### config.mk
export PLATFORM = asap7
export DESIGN_NAME = cpu_dpi_arbiter
export DESIGN_NICKNAME = d
export VERILOG_FILES = /design/src/rtl/cpu_dpi_arbiter.sv
export SDC_FILE = /design/constraint.sdc
export NUM_CORES = 1
export LEC_CHECK = 0
export ABC_AREA = 1
export BUFFER_PORTS_ARGS = -buffer_cell BUFx2_ASAP7_75t_R
export CORE_AREA = 1 1 15.1 15.3
export CORNER = WC
export DETAILED_ROUTE_END_ITERATION = 16
export DIE_AREA = 0 0 16.1 16.3
export GPL_TIMING_DRIVEN = 1
export PLACE_DENSITY_LB_ADDON = 0.2
export SYNTH_ARGS = -nofsm -noshare
export SYNTH_HDL_FRONTEND = slang
export SYNTH_SLANG_ARGS = --single-unit
### constraint.sdc
# times in ps, capacitances in fF
create_clock -name clk -period 790 [get_ports clk]
set_input_delay 118.5 -clock clk [delete_from_list [all_inputs] [get_ports clk]]
set_output_delay 118.5 -clock clk [all_outputs]
set_load 5 [all_outputs]
### src/rtl/cpu_dpi_arbiter.sv
// Round-robin, burst-bounded merge of N_SRC valid/ready streams into one registered output.
// Optional per-source beat counters: define CPU_DPI_ARBITER_STATS_EN.
module cpu_dpi_arbiter #(
  parameter int N_SRC     = 4,
  parameter int DATA_W    = 64,
  parameter int MAX_BURST = 4,
  localparam int IDX_W    = (N_SRC > 1) ? $clog2(N_SRC) : 1
) (
  input  logic                    clk,
  input  logic                    rst,
  input  logic [N_SRC-1:0]        src_vld,
  output logic [N_SRC-1:0]        src_rdy,
  input  logic [N_SRC*DATA_W-1:0] src_data,
  output logic                    out_vld,
  input  logic                    out_rdy,
  output logic [DATA_W-1:0]       out_data,
  output logic [IDX_W-1:0]        out_src
`ifdef CPU_DPI_ARBITER_STATS_EN
  ,
  output logic [N_SRC*32-1:0]     beat_cnt
`endif
);

  localparam int CNT_W = $clog2(MAX_BURST + 1);

  typedef enum logic [0:0] {
    IDLE  = 1'b0,
    BURST = 1'b1
  } state_t;

  state_t              r_state;
  logic                r_out_vld;
  logic [DATA_W-1:0]   r_out_data;
  logic [IDX_W-1:0]    r_out_src;
  logic [IDX_W-1:0]    r_owner;
  logic [CNT_W-1:0]    r_burst_cnt;

  logic                w_load;
  logic                w_cont;
  logic                w_has_win;
  logic                w_grant;
  logic [IDX_W-1:0]    w_win;
  logic [IDX_W-1:0]    w_idx;
  logic [DATA_W-1:0]   w_data;

  // Winner selection: continue the burst, else nearest valid source after owner (owner last).
  always_comb begin
    w_load    = ~r_out_vld | out_rdy;
    w_cont    = (r_state == BURST) && src_vld[r_owner] && (r_burst_cnt < CNT_W'(MAX_BURST));
    w_win     = r_owner;
    w_has_win = 1'b0;
    w_idx     = '0;
    if (w_cont) begin
      w_win     = r_owner;
      w_has_win = 1'b1;
    end else begin
      // Walk from the farthest candidate inward so the nearest valid one is kept.
      for (int k = N_SRC; k >= 1; k--) begin
        w_idx = IDX_W'((int'(r_owner) + k) % N_SRC);
        if (src_vld[w_idx]) begin
          w_win     = w_idx;
          w_has_win = 1'b1;
        end else begin
          w_has_win = w_has_win;
        end
      end
    end
  end

  assign w_grant = w_load & w_has_win & ~rst;

  // Payload mux and one-hot ready for the granted source.
  always_comb begin
    w_data  = '0;
    src_rdy = '0;
    for (int i = 0; i < N_SRC; i++) begin
      if (IDX_W'(i) == w_win) begin
        w_data     = src_data[i*DATA_W +: DATA_W];
        src_rdy[i] = w_grant;
      end else begin
        src_rdy[i] = 1'b0;
      end
    end
  end

  // Output register, burst tracking and IDLE/BURST state.
  always_ff @(posedge clk or posedge rst) begin
    if (rst) begin
      r_state     <= IDLE;
      r_out_vld   <= 1'b0;
      r_out_data  <= '0;
      r_out_src   <= '0;
      r_owner     <= IDX_W'(N_SRC - 1);
      r_burst_cnt <= '0;
    end else if (w_load) begin
      case (w_has_win)
        1'b1: begin
          r_out_vld  <= 1'b1;
          r_out_data <= w_data;
          r_out_src  <= w_win;
          r_state    <= BURST;
          if (w_cont) begin
            r_burst_cnt <= r_burst_cnt + CNT_W'(1);
          end else begin
            r_owner     <= w_win;
            r_burst_cnt <= CNT_W'(1);
          end
        end
        default: begin
          r_out_vld   <= 1'b0;
          r_state     <= IDLE;
          r_burst_cnt <= '0;
        end
      endcase
    end
  end

  assign out_vld  = r_out_vld;
  assign out_data = r_out_data;
  assign out_src  = r_out_src;

`ifdef CPU_DPI_ARBITER_STATS_EN
  logic [31:0] r_beat_cnt [N_SRC];

  // Per-source accepted-beat counters, wrapping at 2^32.
  always_ff @(posedge clk or posedge rst) begin
    if (rst) begin
      for (int i = 0; i < N_SRC; i++) r_beat_cnt[i] <= 32'd0;
    end else if (w_grant) begin
      r_beat_cnt[w_win] <= r_beat_cnt[w_win] + 32'd1;
    end
  end

  for (genvar g = 0; g < N_SRC; g++) begin : g_stats
    assign beat_cnt[g*32 +: 32] = r_beat_cnt[g];
  end
`else
  // No counters in this build.
`endif

endmodule

## Word level (Yosys, flattened, before mapping)

Cells that the tools add are included.
Widths: inputs -> output; s select.

| word-level totals | value |
|---|---|
| register bits after elaboration | 72 |
| bits of input ports | 263 |
| logic and storage cells | 61 |

| cells by class | value |
|---|---|
| add/sub/neg operators | 5 |
| $lt $le $gt $ge | 6 |
| equal/unequal tests | 3 |
| muxes and demuxes | 31 |
| bitwise operators | 6 |
| reduce and logical (&&, ||, !) cells | 5 |

Operators by type and width:

| cell | number |
|---|---|
| $mux 64 | 4 |
| $lt 2x3->1 const B | 5 |
| $mux 1 | 15 |
| $bmux 1 s2 | 5 |
| $mux 2 | 5 |
| $mux 3 | 2 |
| $add 2x1->2 const B | 2 |
| $add 2x2->2 const B | 2 |
| $eq 2x2->1 const A | 2 |
| $add 3x1->3 const B | 1 |
| $lt 3x3->1 const B | 1 |
| $not 1->1 | 3 |
| $reduce_and 3->1 | 1 |
| $and 1x1->1 | 2 |
| $eq 1x2->1 const A | 1 |
| $logic_and 1x1->1 | 2 |
| $logic_not 2->1 | 1 |
| $reduce_and 2->1 | 1 |
| $or 1x1->1 | 1 |

## Longest topological paths before layout

Gate-level depths: netlist (run 1).

| depth | value |
|---|---|
| word-level depth | 13 |
| mapped depth | 14 |

## Worst setup path after synthesis (run 1)

No wires, ideal clock.

| timing path | value |
|---|---|
| kind | input-to-output |
| start point | in rst |
| end point | out src_rdy[0] |
| data arrival time | 622.3 ps |
| required time | 671.5 ps |
| path slack | 49.2 ps |
| cell stages on the path | 2 |
| buffers on the path | 0 |
| cell sequence | INVx1 AND3x1 |

| on the way | value |
|---|---|
| longest elaborated chain between the ends | 3 |

Ends and longest elaborated chain:

| item | RTL line | source |
|---|---|---|
| start, declared | 10 | `input logic rst,` |
| $not 1->1 | 70 | `assign w_grant = w_load & w_has_win & ~rst;` |
| $and 1x1->1 | 70 |  |
| $mux 1 | 77 | `if (IDX_W'(i) == w_win) begin` |
| end, declared | 12 | `output logic [N_SRC-1:0] src_rdy,` |

No other way between the ends.

## Worst setup path in the final report (run 1)

| timing path | value |
|---|---|
| start point | reg r_owner[0] |
| end point | out src_rdy[2] |

| on the way | value |
|---|---|
| longest elaborated chain between the ends | 11 |
| elaborated cells on any way between the ends | 30 |

Ends and longest elaborated chain:

| item | RTL line | source |
|---|---|---|
| start, declared | 35 | `logic [IDX_W-1:0] r_owner;` |
| start signal, assigned | 93 | `r_owner <= IDX_W'(N_SRC - 1);` |
| start signal, assigned | 105 | `r_owner <= w_win;` |
| $add 2x1->2 | 59 | `w_idx = IDX_W'((int'(r_owner) + k) % N_SRC);` |
| $bmux 1 s2 | 60 | `if (src_vld[w_idx]) begin` |
| $mux 1 (not written as such) | 60 |  |
| $mux 1 (4 in a row) | 60 |  |
| $mux 1 | 53 | `if (w_cont) begin` |
| $and 1x1->1 (2 in a row) | 70 |  |
| $mux 1 * | 77 |  |

Mark *: on every way between the ends. The rest lies on a longest branch, timed or not. The select of a mux whose other input is x is not followed.

==> results of run 1 <==
-- worst register-to-register path: stages, from the launching register on --
cell	delay, ps
DFFASRHQNx1	133
BUFx2	64
XOR2x2	62
OAI21x1	25
NAND2x1	36
INVx1	24
OAI21x1	20
AOI21x1	27
OAI21x1	65
BUFx6f	101
NOR2x1	63
NOR3x1	27
AOI21x1	18
-- routing by layer --
metal / part of all wire, % / global-route usage [%] / up-vias
M7: 0 / 0 / -
M3: 43 / 21.8 / 580
M2: 33 / 23.6 / 4027
M4: 16 / 6.43 / 176
M6: 0 / 0 / 2
M1: - / - / 3351
M5: 8.0 / 5.19 / 2
-- path summary, 6_finish.rpt --
kind / end / slack [ps] / depth (start not counted)
worst min register to register: r_burst_cnt[0]$_DFFE_PP0P_ / 89 / 1
worst max-delay path: src_rdy[2] / 29 / 11
worst min-delay path: out_data[15]$_DFFE_PP0P_ / 53 / 3
max in group asynchronous: out_data[34]$_DFFE_PP0P_ / 506 / 3
worst max register to register: out_data[27]$_DFFE_PP0P_ / 116 / 12
min in group asynchronous: out_data[4]$_DFFE_PP0P_ / 76 / 2
-- area by class of cell --
class | count | area (µm²) | area share (%)
tie | 72 | 3.15 | 2.46
timing repair buffer | 351 | 25.9 | 20.2
tap | 104 | 3.03 | 2.37
clock inverter | 1 | 0.0729 | 0.0569
multi-input combinational | 513 | 54.5 | 42.5
sequential | 72 | 27.3 | 21.3
inverter | 282 | 12.4 | 9.70
clock buffer | 15 | 1.90 | 1.48
-- metrics by stage --
step	setup slack, ps	utilization [%]	area (µm²)	instances	hold slack (ps)
CTS	0.997	64.8	128	1405	50.9
global route	1.90	65.0	128	1410	47.5
floorplan	49.2	-	101	980	84.1
detailed placement	102	63.8	126	1389	89.1
finish	28.6	65.0	128	1410	53.3
global placement	111	63.8	126	1389	86.7
-- what timing repair did --
| item | CTS | global route |
|---|---|---|
| setup buffers | 0 | 5 |
| gates resized for setup | 0 | 1 |
| hold buffers | 0 | 0 |
| endpoints found under the setup margin | 0 | 3 |
-- cell usage in the layout (no fill, tap or decap) --
master         n
AND2x2        68
AND3x1         4
AO21x1         2
AO22x1         2
AO32x1         1
AOI211x1       1
AOI21x1      135
AOI22x1        1
BUFx10         1
BUFx2        346
BUFx3          1
BUFx4          9
BUFx5          3
BUFx6f         2
BUFx8          4
DFFASRHQNx1   72
INVx1        276
INVx2          5
INVx3          2
NAND2x1       12
NOR2x1       204
NOR2x2         1
NOR3x1        66
OA21x2         2
OAI21x1       11
OR4x1          1
TIEHIx1       72
XNOR2x2        1
XOR2x2         1
-- state kept, by name, summed over array words and instances, names as in the netlist --
signal	count
out_data	64
out_src	2
out_vld	1
r_burst_cnt	3
r_owner	2
-- cells by family after synthesis --
group,after synthesis,synth area share (%)
and+or+nand+nor,356,36.9
AOI/OAI and AO/OA,155,18.6
DFF,72,28.0
other,1,0.0449
buffers and inverters,323,16.1
xor gates and xnor gates,2,0.329
==> flow_metrics.tcl, run 1 <==
set metrics [dict create \
    cp.buffers_inverters 4 \
    cp-start-kind "register" \
    crit_path_frequent_cell "OAI21x1" \
    drcViolationCount 0 \
    crit_chain "BUFx2 -> XOR2x2 -> OAI21x1 -> NAND2x1 -> INVx1 -> OAI21x1 -> AOI21x1 -> OAI21x1 -> INVx2 -> AND3x1 -> BUFx2" \
    finClkSkew_ps 5.70 \
    setup-violations-final 0 \
    ios 334 \
    cts_buffers 9 \
    first_pass_iters 3 \
    synth_common_cells "278 x INVx1, 205 x NOR2x1, 135 x AOI21x1" \
    cts_tree "built" \
    crit_arrival_ps 643 \
    worst_slew_pin_slew_ps 250 \
    path_max_fanout 8 \
    finalMaxSlewViolations 0 \
    slowest_stage "DFFASRHQNx1" \
    critPathLaunch "r_owner[0]$_DFFE_PP1P_" \
    worst_ep_required_time_ps 672 \
    start_util_pct 49.4 \
    yosysTopAreaCell "DFFASRHQNx1" \
    nets 1564 \
    wl_m2_um 819 \
    min_from "src_data[207]" \
    cts_root_buffer "BUFx4" \
    dp_hpwl_um 1960 \
    hold_path_class "input port to register" \
    dieArea_um2 262 \
    wl_per_cell_um 1.76 \
    yosys-top-cells-area "DFFASRHQNx1 28%, NOR2x1 18%, AOI21x1 16%" \
    io_buffers 333 \
    core_region_area_um2 197 \
    grt_pass1_wl_um 3870 \
    grt_max_degree 69 \
    synth_top_area_share_pct 28.0 \
    drv_cap 0 \
    routed_wl_um 2480 \
    ys_ff_latch 72 \
    max_stage_delay_ps 133 \
    grt_pass1_vias 8066 \
    antenna_left 0 \
    finalSetupTns_ps 0 \
    drt_iter0_drc 46 \
    areaGrowthSynthToFinish_pct 31.6 \
    track_usage_pct 11.5 \
    routed-wl-m3_um 1070 \
    ys_warn_count 1 \
    vias_per_cell 5.77 \
    hold_violations 0 \
    wl_m4_um 394 \
    status "finished clean" \
    rsz0062_at_grt "false" \
    ys_types 23 \
    dieWidth_um 16.1 \
    place_congestion 0.568 \
    synth-async-reset-ratio_pct 100 \
    min_period_over_period_pct 96.4 \
    netlist_instances 909 \
    clkLatencyLatePin_ps 90 \
    slew_headroom_pct 22.0 \
    grt_overflow 0 \
    n_antenna_cell 0 \
    ys_seq_area_share_pct 28.0 \
    critPathCaptureType "output port" \
    synth_flop_cell "DFFASRHQNx1" \
    criticalPathCategory "register to output port" \
    fill_cells 1147 \
    timing.rr.start "r_owner[0]$_DFFE_PP1P_" \
    post_route_cells_drive_above_1_share_pct 34.2 \
    vias 8138 \
    synth_area_um2 97.4 \
    fmax_mhz 1310 \
    num_rows 52 \
    cts_sinks 72 \
    cts_buffer_depth 2 \
    die_y_um 16.3 \
    avgSynthCellArea_um2 0.107 \
    yosysMostFrequentCell "INVx1" \
    finalCriticalPeriod_ps 761 \
    htree_levels 3 \
    clk_pin_slew_ps 38 \
    crit_family "buffers and inverters" \
]
Power of run 1 is left out: the tool's default activity adds up to more than one toggle a clock period on the data nets, which glitch-free logic cannot reach.
==> inputs of run 2 (changes only) <==
- BUFFER_PORTS_ARGS: -buffer_cell BUFx2_ASAP7_75t_R -> not set
- CORE_AREA: 1 1 15.1 15.3 -> 1 1 14.5 14.7
- DIE_AREA: 0 0 16.1 16.3 -> 0 0 15.5 15.7
- DONT_BUFFER_PORTS: not set -> 1
==> run 2 against run 1 <==
First-iteration DRC count grew to 2.5 times the previous value. Sequential share of layout area grew 5.0 points. Critical path depth is 1 lower. Core utilization shrank 7.9 points. Worst hold slack got worse by 26 ps. Worst setup slack better by 16 ps. Die area shrank 7.3%.
==> flow_metrics.tcl, run 2 (same netlist as run 1, synthesis figures left out) <==
set metrics [dict create \
    vias_per_cell 6.48 \
    largest_reg_flops 64 \
    dieArea_um2 243 \
    reg2reg_depth 12 \
    routed_wl_um 2260 \
    dp_hpwl_um 1820 \
    hold_violations 0 \
    cp.buffers_inverters 3 \
    timing.rr.start "r_owner[0]$_DFFE_PP1P_" \
    core_region_area_um2 182 \
    cts_buffer_depth 2 \
    clkLatencyLatePin_ps 93 \
    crit_path_frequent_cell "NOR2x1" \
    status "finished clean" \
    cts_resized 0 \
    instances_no_fill 1073 \
    multiInputGateArea_um2 54.4 \
    grt_pass1_vias 6804 \
    postCtsSetupBuffers 0 \
    worst_ep_required_time_ps 672 \
    areaGrowthSynthToFinish_pct 6.47 \
    fmax_mhz 1340 \
    vias 6953 \
    fill_cells 1086 \
    min_period_over_period_pct 94.4 \
    wl_per_cell_um 2.11 \
    min_from "src_data[179]" \
    post_route_cells_drive_above_1_share_pct 11.5 \
    drv_cap 0 \
    start_util_pct 53.7 \
    setup-violations-final 0 \
    io_buffers 0 \
    num_rows 50 \
    max_stage_delay_ps 130 \
    final_cell_mix "276 x INVx1, 205 x NOR2x1, 135 x AOI21x1, 72 x DFFASRHQNx1, 72 x TIEHIx1" \
    place_congestion 0.566 \
    first_pass_iters 3 \
    criticalPathCategory "register to output port" \
    slew_headroom_pct 27.6 \
    cts_sinks 72 \
    grt_max_degree 55 \
    die_y_um 15.7 \
    final_util_pct 57.1 \
    rrSetupSlack_ps 102 \
    crit_family "simple AND/OR/NAND/NOR gates" \
    n_antenna_cell 0 \
    crit_arrival_ps 627 \
    cts_tree "built" \
    min_to "out_data[51]$_DFFE_PP0P_" \
    finClkSkew_ps 8.37 \
    hold_path_depth 2 \
    final_common_cell "INVx1" \
    drt_iter0_drc 117 \
    cts_hold_buf 0 \
    hold_path_class "input port to register" \
    crit_chain "BUFx2 -> NOR2x1 -> AOI211x1 -> NOR2x1 -> NOR2x1 -> INVx2 -> AOI21x1 -> OAI21x1 -> INVx2 -> AND3x1" \
    worst_slew_pin_slew_ps 232 \
    ios 334 \
    r2r-end "out_data[38]$_DFFE_PP0P_" \
    grt_pass1_wl_um 3450 \
    finalMaxSlewViolations 0 \
    nets 1231 \
    whs_ps 27.6 \
    grt_overflow 0 \
    cts_buffers 9 \
    finalCriticalPeriod_ps 746 \
    finalSetupTns_ps 0 \
    antenna_left 0 \
    drcViolationCount 0 \
    cts_root_buffer "BUFx4" \
    slowest_stage "DFFASRHQNx1" \
    path_max_fanout 8 \
    htree_levels 3 \
    rsz0062_at_grt "false" \
    cp-start-kind "register" \
    critPathCaptureType "output port" \
    dieWidth_um 15.5 \
    dp_cells 1057 \
    track_usage_pct 11.3 \
    seqCellArea_um2 27.3 \
    critPathLaunch "r_owner[0]$_DFFE_PP1P_" \
    clk_pin_slew_ps 37 \
]
[run 2: cell count changes in the layout (fill, tap and decap cells not counted)]
cell    change
BUFx2     -333
BUFx3       +1
BUFx10      +1
BUFx8       -2
NOR2x2      -1
NOR2x1      +1
[run 2: final cells by class]
| cell class | instances | area share [%] |
|---|---|---|
| Clock inverter | 1 | 0.0703 |
| Tie cell | 72 | 3.04 |
| Multi-Input combinational cell | 513 | 52.5 |
| Sequential cell | 72 | 26.3 |
| Timing Repair Buffer | 18 | 1.56 |
| Clock buffer | 15 | 1.76 |
| Tap cell | 100 | 2.81 |
| Inverter | 282 | 12.0 |
[run 2: worst max path at each step]
stage / cells past startpoint / end
3_5_place_dp: 12 / out_data[37]$_DFFE_PP0P_
6_report: 10 / src_rdy[1]
2_1_floorplan: 2 / src_rdy[0]
3_3_place_gp: 12 / out_data[32]$_DFFE_PP0P_
4_1_cts: 10 / src_rdy[1]
5_1_grt: 10 / src_rdy[1]
[run 2: per-stage QoR]
step / cell area [µm²] / worst slack (ps)
after floorplan: 101 / 49.2
after global placement: 102 / 115
after detailed placement: 102 / 107
after CTS: 104 / 39.3
after global routing: 104 / 9.29
final: 104 / 44.3
[run 2: per-layer routing]
layer	vias to the layer above	routed length (µm)	global-route usage, %
M3	547	924	19.8
M5	0	197	5.54
M4	187	342	6.20
M6	0	0	0
M1	2685	-	-
M7	-	0	0
M2	3534	794	24.3
Power of run 2 is left out for the same reason.
